File: src/rtl/multicycle_datapath.sv
// Multicycle datapath: five-state sequencer (FETCH/DECODE/EXEC/MEM/WB) with an
// 8-entry register file, external control unit and req/ack instruction/data memories.
`timescale 1ns/1ps

module multicycle_datapath #(
    parameter int unsigned DATA_W = 8,
    parameter int unsigned PC_W   = 8,
    parameter int unsigned RST_PC = 0
) (
    input  logic              clk,
    input  logic              rst_n,
    output logic              imem_req,
    output logic [PC_W-1:0]   imem_addr,
    input  logic [15:0]       imem_rdata,
    input  logic              imem_ack,
    output logic              dmem_req,
    output logic              dmem_we,
    output logic [DATA_W-1:0] dmem_addr,
    output logic [DATA_W-1:0] dmem_wdata,
    input  logic [DATA_W-1:0] dmem_rdata,
    input  logic              dmem_ack,
    input  logic              reg_dst,
    input  logic              alu_src,
    input  logic              mem_to_reg,
    input  logic              reg_write,
    input  logic              mem_read,
    input  logic              mem_write,
    input  logic              beq,
    input  logic              bne,
    input  logic              jump,
    input  logic [1:0]        alu_op,
    output logic [3:0]        opcode,
    output logic [PC_W-1:0]   pc_out,
    output logic              instr_done
);

    localparam int unsigned       JT_W   = (PC_W < 12) ? PC_W : 12;
    localparam logic [PC_W-1:0]   PC_RST = PC_W'(RST_PC);
    localparam logic [PC_W-1:0]   PC_ONE = {{(PC_W-1){1'b0}}, 1'b1};
    localparam logic [DATA_W-1:0] D_ONE  = {{(DATA_W-1){1'b0}}, 1'b1};
    localparam logic [DATA_W-1:0] D_ZERO = {DATA_W{1'b0}};

    typedef enum logic [2:0] {
        ST_FETCH  = 3'd0,
        ST_DECODE = 3'd1,
        ST_EXEC   = 3'd2,
        ST_MEM    = 3'd3,
        ST_WB     = 3'd4
    } state_t;

    typedef struct packed {
        logic       reg_dst;
        logic       alu_src;
        logic       mem_to_reg;
        logic       reg_write;
        logic       mem_read;
        logic       mem_write;
        logic       beq;
        logic       bne;
        logic       jump;
        logic [1:0] alu_op;
    } ctrl_t;

    function automatic logic [DATA_W-1:0] alu_f(
        input logic [1:0]        op,
        input logic [2:0]        fn,
        input logic [DATA_W-1:0] x,
        input logic [DATA_W-1:0] y
    );
        logic [DATA_W-1:0] r;
        case (op)
            2'b01: r = x - y;
            2'b10: begin
                case (fn)
                    3'b000:  r = x + y;
                    3'b001:  r = x - y;
                    3'b010:  r = x & y;
                    3'b011:  r = x | y;
                    3'b100:  r = ($signed(x) < $signed(y)) ? D_ONE : D_ZERO;
                    3'b101:  r = {x[DATA_W-2:0], 1'b0};
                    3'b110:  r = {1'b0, x[DATA_W-1:1]};
                    3'b111:  r = x ^ y;
                    default: r = x + y;
                endcase
            end
            default: r = x + y;
        endcase
        return r;
    endfunction

    state_t            state_r;
    state_t            state_s;
    logic              run_r;
    logic [PC_W-1:0]   pc_r;
    logic [PC_W-1:0]   pc_s;
    logic [15:0]       ir_r;
    ctrl_t             ctrl_r;
    ctrl_t             ctrl_s;
    logic [DATA_W-1:0] a_r;
    logic [DATA_W-1:0] b_r;
    logic [DATA_W-1:0] alu_r;
    logic [DATA_W-1:0] mdr_r;
    logic [DATA_W-1:0] rf_r [0:7];
    logic [2:0]        rs_s;
    logic [2:0]        rt_s;
    logic [2:0]        rd_s;
    logic [2:0]        wsel_s;
    logic [DATA_W-1:0] rs_val_s;
    logic [DATA_W-1:0] rt_val_s;
    logic [DATA_W-1:0] imm6_s;
    logic [PC_W-1:0]   off6_s;
    logic [PC_W-1:0]   jt_s;
    logic [DATA_W-1:0] op2_s;
    logic [DATA_W-1:0] alu_s;
    logic [DATA_W-1:0] wdata_s;
    logic              zero_s;
    logic              taken_s;
    logic              done_s;

    assign rs_s      = ir_r[11:9];
    assign rt_s      = ir_r[8:6];
    assign rd_s      = ir_r[5:3];
    assign imm6_s    = {{(DATA_W-6){ir_r[5]}}, ir_r[5:0]};
    assign off6_s    = {{(PC_W-6){ir_r[5]}}, ir_r[5:0]};
    assign rs_val_s  = (rs_s == 3'd0) ? D_ZERO : rf_r[rs_s];
    assign rt_val_s  = (rt_s == 3'd0) ? D_ZERO : rf_r[rt_s];
    assign op2_s     = ctrl_r.alu_src ? imm6_s : b_r;
    assign alu_s     = alu_f(ctrl_r.alu_op, ir_r[2:0], a_r, op2_s);
    assign zero_s    = ((a_r - b_r) == D_ZERO);
    assign taken_s   = (ctrl_r.beq & zero_s) | (ctrl_r.bne & ~zero_s);
    assign wsel_s    = ctrl_r.reg_dst ? rd_s : rt_s;
    assign wdata_s   = ctrl_r.mem_to_reg ? mdr_r : alu_r;

    // Requests depend only on registered state, so reset clears them without a clock edge.
    assign imem_req   = run_r & (state_r == ST_FETCH);
    assign imem_addr  = pc_r;
    assign dmem_req   = (state_r == ST_MEM);
    assign dmem_we    = (state_r == ST_MEM) & ctrl_r.mem_write;
    assign dmem_addr  = alu_r;
    assign dmem_wdata = b_r;
    assign opcode     = ir_r[15:12];
    assign pc_out     = pc_r;
    assign instr_done = done_s;

    // Gather the control-unit strobes for latching at the end of DECODE.
    always_comb begin
        ctrl_s            = '0;
        ctrl_s.reg_dst    = reg_dst;
        ctrl_s.alu_src    = alu_src;
        ctrl_s.mem_to_reg = mem_to_reg;
        ctrl_s.reg_write  = reg_write;
        ctrl_s.mem_read   = mem_read;
        ctrl_s.mem_write  = mem_write;
        ctrl_s.beq        = beq;
        ctrl_s.bne        = bne;
        ctrl_s.jump       = jump;
        ctrl_s.alu_op     = alu_op;
    end

    // Jump target: IR[11:0] zero-extended or truncated to the PC width.
    always_comb begin
        jt_s             = '0;
        jt_s[JT_W-1:0]   = ir_r[JT_W-1:0];
    end

    // Next PC: jump beats a taken branch, which beats the sequential increment.
    always_comb begin
        pc_s = pc_r + PC_ONE;
        if (ctrl_r.jump) begin
            pc_s = jt_s;
        end else if (taken_s) begin
            pc_s = pc_r + PC_ONE + off6_s;
        end else begin
            pc_s = pc_r + PC_ONE;
        end
    end

    // Sequencer state register; run_r holds off the first fetch until one edge after reset.
    always_ff @(posedge clk or negedge rst_n) begin
        if (!rst_n) begin
            state_r <= ST_FETCH;
            run_r   <= 1'b0;
        end else begin
            state_r <= state_s;
            run_r   <= 1'b1;
        end
    end

    // Sequencer next-state and retire pulse.
    always_comb begin
        state_s = state_r;
        done_s  = 1'b0;
        case (state_r)
            ST_FETCH: begin
                if (imem_req && imem_ack) begin
                    state_s = ST_DECODE;
                end else begin
                    state_s = ST_FETCH;
                end
            end
            ST_DECODE: state_s = ST_EXEC;
            ST_EXEC: begin
                if (ctrl_r.mem_read || ctrl_r.mem_write) begin
                    state_s = ST_MEM;
                end else if (ctrl_r.reg_write) begin
                    state_s = ST_WB;
                end else begin
                    state_s = ST_FETCH;
                    done_s  = 1'b1;
                end
            end
            ST_MEM: begin
                // A store suppresses writeback even when mem_read is also set.
                if (!dmem_ack) begin
                    state_s = ST_MEM;
                end else if (ctrl_r.reg_write && ctrl_r.mem_read && !ctrl_r.mem_write) begin
                    state_s = ST_WB;
                end else begin
                    state_s = ST_FETCH;
                    done_s  = 1'b1;
                end
            end
            ST_WB: begin
                state_s = ST_FETCH;
                done_s  = 1'b1;
            end
            default: state_s = ST_FETCH;
        endcase
    end

    // Per-state datapath registers: IR, latched control, operands, ALU result, PC, MDR.
    always_ff @(posedge clk or negedge rst_n) begin
        if (!rst_n) begin
            pc_r   <= PC_RST;
            ir_r   <= 16'h0000;
            ctrl_r <= '0;
            a_r    <= D_ZERO;
            b_r    <= D_ZERO;
            alu_r  <= D_ZERO;
            mdr_r  <= D_ZERO;
        end else begin
            case (state_r)
                ST_FETCH: begin
                    if (imem_req && imem_ack) begin
                        ir_r <= imem_rdata;
                    end
                end
                ST_DECODE: begin
                    ctrl_r <= ctrl_s;
                    a_r    <= rs_val_s;
                    b_r    <= rt_val_s;
                end
                ST_EXEC: begin
                    alu_r <= alu_s;
                    pc_r  <= pc_s;
                end
                ST_MEM: begin
                    if (dmem_ack) begin
                        mdr_r <= dmem_rdata;
                    end
                end
                default: begin
                end
            endcase
        end
    end

    // Register file writeback; R0 is never written so it always reads zero.
    always_ff @(posedge clk or negedge rst_n) begin
        if (!rst_n) begin
            for (int i = 0; i < 8; i++) begin
                rf_r[i] <= D_ZERO;
            end
        end else if ((state_r == ST_WB) && (wsel_s != 3'd0)) begin
            rf_r[wsel_s] <= wdata_s;
        end
    end

endmodule

File: config.mk
export PLATFORM = ihp-sg13g2
export DESIGN_NAME = multicycle_datapath
export DESIGN_NICKNAME = d
export VERILOG_FILES = /design/src/rtl/multicycle_datapath.sv
export SDC_FILE = /design/constraint.sdc
export NUM_CORES = 1
export LEC_CHECK = 0
export BUFFER_PORTS_ARGS = -buffer_cell sg13g2_buf_2
export CAP_MARGIN = 25
export CELL_PAD_IN_SITES_DETAIL_PLACEMENT = 1
export CELL_PAD_IN_SITES_GLOBAL_PLACEMENT = 1
export CORE_ASPECT_RATIO = 1.5
export CORE_MARGIN = 20
export CORE_UTILIZATION = 52
export CTS_BUF_LIST = sg13g2_buf_4 sg13g2_buf_8 sg13g2_buf_16
export CTS_CLUSTER_DIAMETER = 80
export DETAILED_ROUTE_END_ITERATION = 8
export GPL_ROUTABILITY_DRIVEN = 0
export PLACE_DENSITY = 0.95
export SLEW_MARGIN = 5
export SYNTH_ARGS = -nofsm -noshare
export SYNTH_HDL_FRONTEND = slang
export SYNTH_SLANG_ARGS = --single-unit
export TNS_END_PERCENT = 50
File: constraint.sdc
create_clock -name clk -period 5.5 [get_ports clk]
set_clock_uncertainty 0.15 [all_clocks]
set_input_delay 0.275 -clock clk [delete_from_list [all_inputs] [get_ports clk]]
set_output_delay 0.275 -clock clk [all_outputs]
set_load 0.1 [all_outputs]
==> results of run 1 <==
## routing by layer
metal	global-route usage (%)	vias up	part of all wire, %
Metal1	-	3375	-
Metal2	38.4	3982	52
Metal3	16.1	596	35
Metal4	3.09	18	13
Metal5	0.0246	-	0.20
## cells by family after synthesis
kind of cell              count (synthesis)
buffers and inverters                   131
and+or+nand+nor                         234
AOI/OAI and AO/OA                       184
DFF                                     127
xor gates and xnor gates                 20
other                                     1
muxes                                   144
## cell type report
| type | count | area, µm² |
|---|---|---|
| clock buffers | 49 | 1500 |
| clock inverters | 1 | 5.44 |
| repair buffers | 187 | 1830 |
| fillers | 1666 | 10300 |
| inverters | 33 | 180 |
| multi-input cells | 582 | 7150 |
| tie cells | 1 | 7.26 |
| flip-flops and latches | 127 | 6220 |
## cell usage in the layout, fill, tap and decap left out
cell type	Yosys	layout
sg13g2_a21o_1	14	14
sg13g2_a21oi_1	44	44
sg13g2_a221oi_1	16	16
sg13g2_a22oi_1	42	42
sg13g2_and2_1	12	12
sg13g2_and3_1	1	1
sg13g2_and3_2	1	1
sg13g2_and4_1	2	2
sg13g2_buf_1	77	73
sg13g2_buf_16	1	16
sg13g2_buf_2	9	78
sg13g2_buf_8	3	33
sg13g2_dfrbpq_1	127	127
sg13g2_dlygate4sd3_1	0	36
sg13g2_inv_1	33	34
sg13g2_mux2_1	127	127
sg13g2_mux4_1	17	17
sg13g2_nand2_1	63	63
sg13g2_nand2b_1	14	14
sg13g2_nand3_1	27	27
sg13g2_nand3b_1	4	4
sg13g2_nand4_1	5	5
sg13g2_nor2_1	57	57
sg13g2_nor2b_1	14	14
sg13g2_nor3_1	15	15
sg13g2_nor4_1	6	6
sg13g2_nor4_2	3	3
sg13g2_o21ai_1	68	68
sg13g2_or2_1	3	3
sg13g2_or3_1	4	4
sg13g2_or4_1	3	3
sg13g2_tiehi	1	1
sg13g2_xnor2_1	7	7
sg13g2_xor2_1	13	13
## power groups by stage
stage	combinational [mW]	clock, mW	sequential, mW
2_1_floorplan	1.88	0	2.11
3_3_place_gp	2.45	0	1.98
3_5_place_dp	2.54	0	2.01
4_1_cts	2.67	1.22	2.02
5_1_grt	2.92	1.29	2.06
6_report	2.76	1.25	2.03
## worst reg2reg max path: cells and delay by family, from the launching register on
kind                   cells  stage delay, ns
DFF                        1            0.19
and+or+nand+nor            4            0.72
buffers and inverters      1            0.17
AOI/OAI and AO/OA          3            0.70
muxes                      1            0.25
## worst max path at each step
stage / cells past startpoint / from / slack [ns] / end
detailed placement: 9 / imem_addr[2] / 3.44 / imem_addr[7]
floorplan: 6 / state_r[0] / 2.91 / ir_r[8]
CTS: 9 / imem_addr[2] / 3.29 / imem_addr[7]
global placement: 9 / ctrl_r[9] / 3.52 / dmem_addr[5]
global route: 9 / ctrl_r[9] / 3.06 / dmem_addr[6]
finish: 9 / imem_addr[2] / 3.20 / imem_addr[7]
## flip-flops by register name, summed over array words and instances, names as in the netlist, 8 cells and up
name,count
a_r,8
ir_r,16
imem_addr,8
rf_r,56
dmem_wdata,8
mdr_r,8
dmem_addr,8
ctrl_r,11
## timing repair
| item | in CTS | in global routing |
|---|---|---|
| hold buffers | 36 | 0 |
| resized for setup | 0 | 0 |
| hold endpoints to repair | 37 | 0 |
==> impl_metrics.toml, run 1 <==
[sta]
max_fanout_violation_count = 1
min_period_ns = 2.30
max_clock_freq_ghz = 0.435
maxSlewViolCount = 0
slew_headroom_pct = 69.7
hold_ws_ns = 0.0761
hold_vio_cnt_final = 0
finalCritPeriodShare_pct = 41.8
fin_tns_setup_ns = 0
final-setup-viol-count = 0
worst-slew-pin-transition_ns = 0.759
grt_setup_unrepaired = "false"
final.setup.worst_slack_ns = 3.20

[die]
die_area_um2 = 43000
design.core.area_um2 = 27200
die-height_um = 244
die_w_um = 176
number_of_placed_i_o_pins = 79
floorplan.initialDensity_pct = 53.0
std_cell_rows = 53
tap_cell_instance_count = 0

[worst_setup_path]
cp_slowest_cell = "sg13g2_or4_1"
required_time_of_the_critical_path_ns = 5.60
timing.critical_path.buf_inv = 1
critical_path.reg2reg.startpoint = "imem_addr[2]"
path_common_cell = "sg13g2_a221oi_1"
critPathTopFamily = "simple AND/OR/NAND/NOR gates"
crit_path_start_kind = "flop"
r2r_cells = 9
endpoint_class_of_the_critical_path = "flop"
critPathKind = "flop to flop"
cp.arrival_ns = 2.40
critical_path.max_fanout = 8
worst-r2r-setup-slack_ns = 3.20
crit_chain = "buf_1, and3_2, or4_1, a221oi_1, o21ai_1, and4_1, a221oi_1, mux2_1, nand3_1"
max_stage_delay_ns = 0.32
r2r_end = "imem_addr[7]"

[power_and_ir_drop]
sequential_group_share_of_total_power_pct = 33.6
p_per_area_nw_per_um2 = 358
power.internal_mw = 3.59
ir_drop_mv = 4.74
p_total_mw = 6.05
clkPwrFrac_pct = 20.6
share_comb_of_total_power_pct = 45.7
p_leak_nw = 664
sw_frac_of_total_pct = 40.7
p_switching_mw = 2.46

[yosys]
synth_comb_area_leader = "multiplexers"
post_synth_and_or_nand_nor_area_fraction_pct = 14.0
syn_inst = 841
syn_avg_cell_area_um2 = 17.2
synth.net_count = 880
synth_top_cells_by_area = "sg13g2_dfrbpq_1, sg13g2_mux2_1, sg13g2_mux4_1"
synthDistinctLibCells = 34
synth.ff_latch_count = 127
fraction_of_post_synthesis_cell_area_in_the_top_cell_type_by_area_pct = 43.1
yosys-top-cells-count = "sg13g2_dfrbpq_1, sg13g2_mux2_1, sg13g2_buf_1, sg13g2_o21ai_1, sg13g2_nand2_1"
yosys_most_used_dff = "sg13g2_dfrbpq_1"
yosys.area_share.xor_xnor_pct = 2.01
post_synth_mux_area_share_pct = 20.5
synth_seq_area_share_pct = 43.1
synth_compound_area_share_pct = 13.0
netlist_area_um2 = 14400
yosys.area.top_type = "sg13g2_dfrbpq_1"
synthesis.yosys.warnings = 1

[detailed_routing]
wl_metal3_mm = 15.3
detail_route.wl_per_cell_um = 44.2
finalWirelength_mm = 43.3
routedLengthmetal2_mm = 22.5
route.metal4.wl_mm = 5.42
vias_per_cell = 8.13
drt_iter0_drc = 886
dr_total_vias = 7971
detail_route.drc_violations = 0
number_of_routed_nets_with_antenna_violations = 0
detailedRoute.firstPassIterationCount = 4

[place]
placed_area_um2 = 14800
place_worst_setup_slack_ns = 3.44
port-buffer-count = 78
dp_cells = 894
hpwl_mm = 26.5

[worst_hold_path]
worst_hold_startpoint = "dmem_ack"
worstHoldPathCells = 4
worst_hold_path_type = "input port to flop"
whs_endpoint = "state_r[0]"

[grt]
via_count_of_the_first_global_routing_pass = 7769
grt_first_pass_wirelength_mm = 64.0
antenna_found_initial = 0
grt_overflow = 0
grt.total_usage_pct = 13.6
grt_max_degree = 17

[clocking]
cts-buffers-inserted = 49
clk_latency_ns = 0.37
numClockSinks = 127
clock_tree_root_driver_cell = "sg13g2_buf_8"
htreeDepth = 5
clk_pin_slew_worst_paths_ns = 0.03
buffer_levels_on_the_longest_clock_path = 3
tritoncts_clock_tree = "built"
post-cts-setup-buffer-count = 0

[final_layout]
final_design_instance_area_without_fill_um2 = 16900
finish.cell_count_without_fillers = 980
finish.net_count = 1020
postLayoutCoreUtil_pct = 62.1
drive_above_1_share_pct = 13.4
n_antenna_cell = 0
syn_to_final_growth_pct = 17.1

[run_status]
failed_checks = "fanout limit"
outcome = "finished with violations"

[job]
max-cap-violations = 0
No activity file was read; power rests on OpenSTA's default activity.
==> run 2: changes to the inputs <==
CORE_UTILIZATION = 49   (was 52)
clock period = 2.3 ns   (was 5.5 ns; I/O delays follow)
==> impl_metrics.toml, run 2 (same netlist as run 1, synthesis figures left out) <==
[die]
floorplan.initialDensity_pct = 50.6
die_w_um = 180
tap_cell_instance_count = 0
std_cell_rows = 54
die-height_um = 250
die_area_um2 = 45100
number_of_placed_i_o_pins = 79
design.core.area_um2 = 28500

[clocking]
clock_tree_root_driver_cell = "sg13g2_buf_8"
buffer_levels_on_the_longest_clock_path = 3
post-cts-setup-buffer-count = 0
htreeDepth = 5
tritoncts_clock_tree = "built"
clk_pin_slew_worst_paths_ns = 0.03
cts-buffers-inserted = 49
clk_latency_ns = 0.38
postCtsResizedCells = 0
numClockSinks = 127

[detailed_routing]
vias_per_cell = 8.21
detailedRoute.firstPassIterationCount = 4
finalWirelength_mm = 44.8
detail_route.wl_per_cell_um = 45.0
detail_route.drc_violations = 0
number_of_routed_nets_with_antenna_violations = 0
dr_total_vias = 8162
drt_iter0_drc = 868

[grt]
antenna_found_initial = 0
grt_max_degree = 17
grt_first_pass_wirelength_mm = 66.0
grt.total_usage_pct = 13.3
via_count_of_the_first_global_routing_pass = 7957
grt_overflow = 0

[final_layout]
largest_reg_flops = 56
layout_common_cells = "sg13g2_mux2_1, sg13g2_dfrbpq_1, sg13g2_buf_2"
finish.net_count = 1034
postLayoutCoreUtil_pct = 59.8
syn_to_final_growth_pct = 18.1
top_register = "rf_r"
n_antenna_cell = 0
final_design_instance_area_without_fill_um2 = 17000
fillCellCount = 1785
layout_top_registers = "rf_r x56, ir_r x16, ctrl_r x11"
drive_above_1_share_pct = 13.7

[worst_setup_path]
critical_path.max_fanout = 8
endpoint_class_of_the_critical_path = "flop"
crit_path_start_kind = "flop"
cp_slowest_cell = "sg13g2_a221oi_1"
max_stage_delay_ns = 0.34
required_time_of_the_critical_path_ns = 2.38
critPathKind = "flop to flop"
timing.critical_path.buf_inv = 0
critPathTopFamily = "simple AND/OR/NAND/NOR gates"
crit_chain = "xor2_1, nor4_2, nand3_1, a221oi_1, and4_1, a221oi_1, mux2_1, nand3_1"
cp.arrival_ns = 2.24

[place]
port-buffer-count = 78
hpwl_mm = 26.6
placed_area_um2 = 14900

[sta]
maxSlewViolCount = 0
finalCritPeriodShare_pct = 93.6
max_clock_freq_ghz = 0.465
final-setup-viol-count = 0
max_fanout_violation_count = 1
fin_tns_setup_ns = 0
grt_setup_unrepaired = "false"
min_period_ns = 2.15
hold_vio_cnt_final = 0
slew_headroom_pct = 80.9
worst-slew-pin-transition_ns = 0.479
hold_ws_ns = 0.0436

[run_status]
outcome = "finished with violations"
failed_checks = "fanout limit"

[job]
max-cap-violations = 0

[power_and_ir_drop]
p_total_mw = 14.6
p_per_area_nw_per_um2 = 855
ir_drop_mv = 10.5
p_leak_nw = 735

[worst_hold_path]
worst_hold_path_type = "input port to flop"
==> run 2: cell types whose count changed in the layout (fill, tap and decap cells not counted) <==
cell / before / now
sg13g2_nor4_2: 3 / 4
sg13g2_dlygate4sd3_1: 36 / 39
sg13g2_buf_1: 73 / 80
sg13g2_nor4_1: 6 / 5
sg13g2_buf_2: 78 / 81
sg13g2_buf_4: 0 / 1
==> run 2: layer usage <==
metal   up-vias  wire length, µm  global-route usage [%]
Metal3      662            15300                    15.4
Metal1     3402                -                       -
Metal5        -               89                       0
Metal2     4085            23100                    37.7
Metal4       13             6240                    3.38
==> run 2: path summary, 6_finish.rpt <==
| path | to | cells after the start | slack [ns] | from |
|---|---|---|---|---|
| worst min register to register | ir_r[12] | 1 | 0.17 | ir_r[12] |
| worst max-delay path | imem_addr[7] | 8 | 0.15 | a_r[6] |
| max in group asynchronous | ctrl_r[3] | 5 | 0.96 | rst_n |
| worst min-delay path | ir_r[7] | 3 | 0.04 | imem_ack |
| min in group asynchronous | rf_r[4] | 2 | 0.24 | rst_n |
| worst max register to register | imem_addr[7] | 8 | 0.15 | a_r[6] |
==> run 2: area by class of cell <==
type	count	area [µm²]	share of cell area [%]
Inverter	33	180	1.05
Clock inverter	1	5.44	0.0319
Multi-Input combinational cell	582	7160	42.0
Clock buffer	49	1500	8.82
Tie cell	1	7.26	0.0426
Sequential cell	127	6220	36.5
Timing Repair Buffer	201	1970	11.5
==> run 2: tightest hold or removal path: cells and delay by family <==
kind	cells	cell delay [ns]
AND/OR/NAND/NOR	1	0.18
multiplexers	1	0.17
buffers and inverters	1	0.06
==> run 2: power by group <==
group	total, mW	internal (mW)	switching (mW)
registers	4.89	4.20	0.695
clock network	3.00	2.06	0.935
logic	6.68	2.35	4.33
==> run 2: through the flow <==
stage / cells / worst slack, ns
floorplan: 841 / 0.219
global placement: 905 / 0.444
detailed placement: 905 / 0.352
CTS: 994 / 0.276
global route: 994 / 0.00629
finish: 994 / 0.147
==> run 2: what timing repair did <==
item / in CTS / in global routing
endpoints found under the setup margin: 0 / 0
hold buffers: 39 / 0
endpoints found under the hold margin: 41 / 0
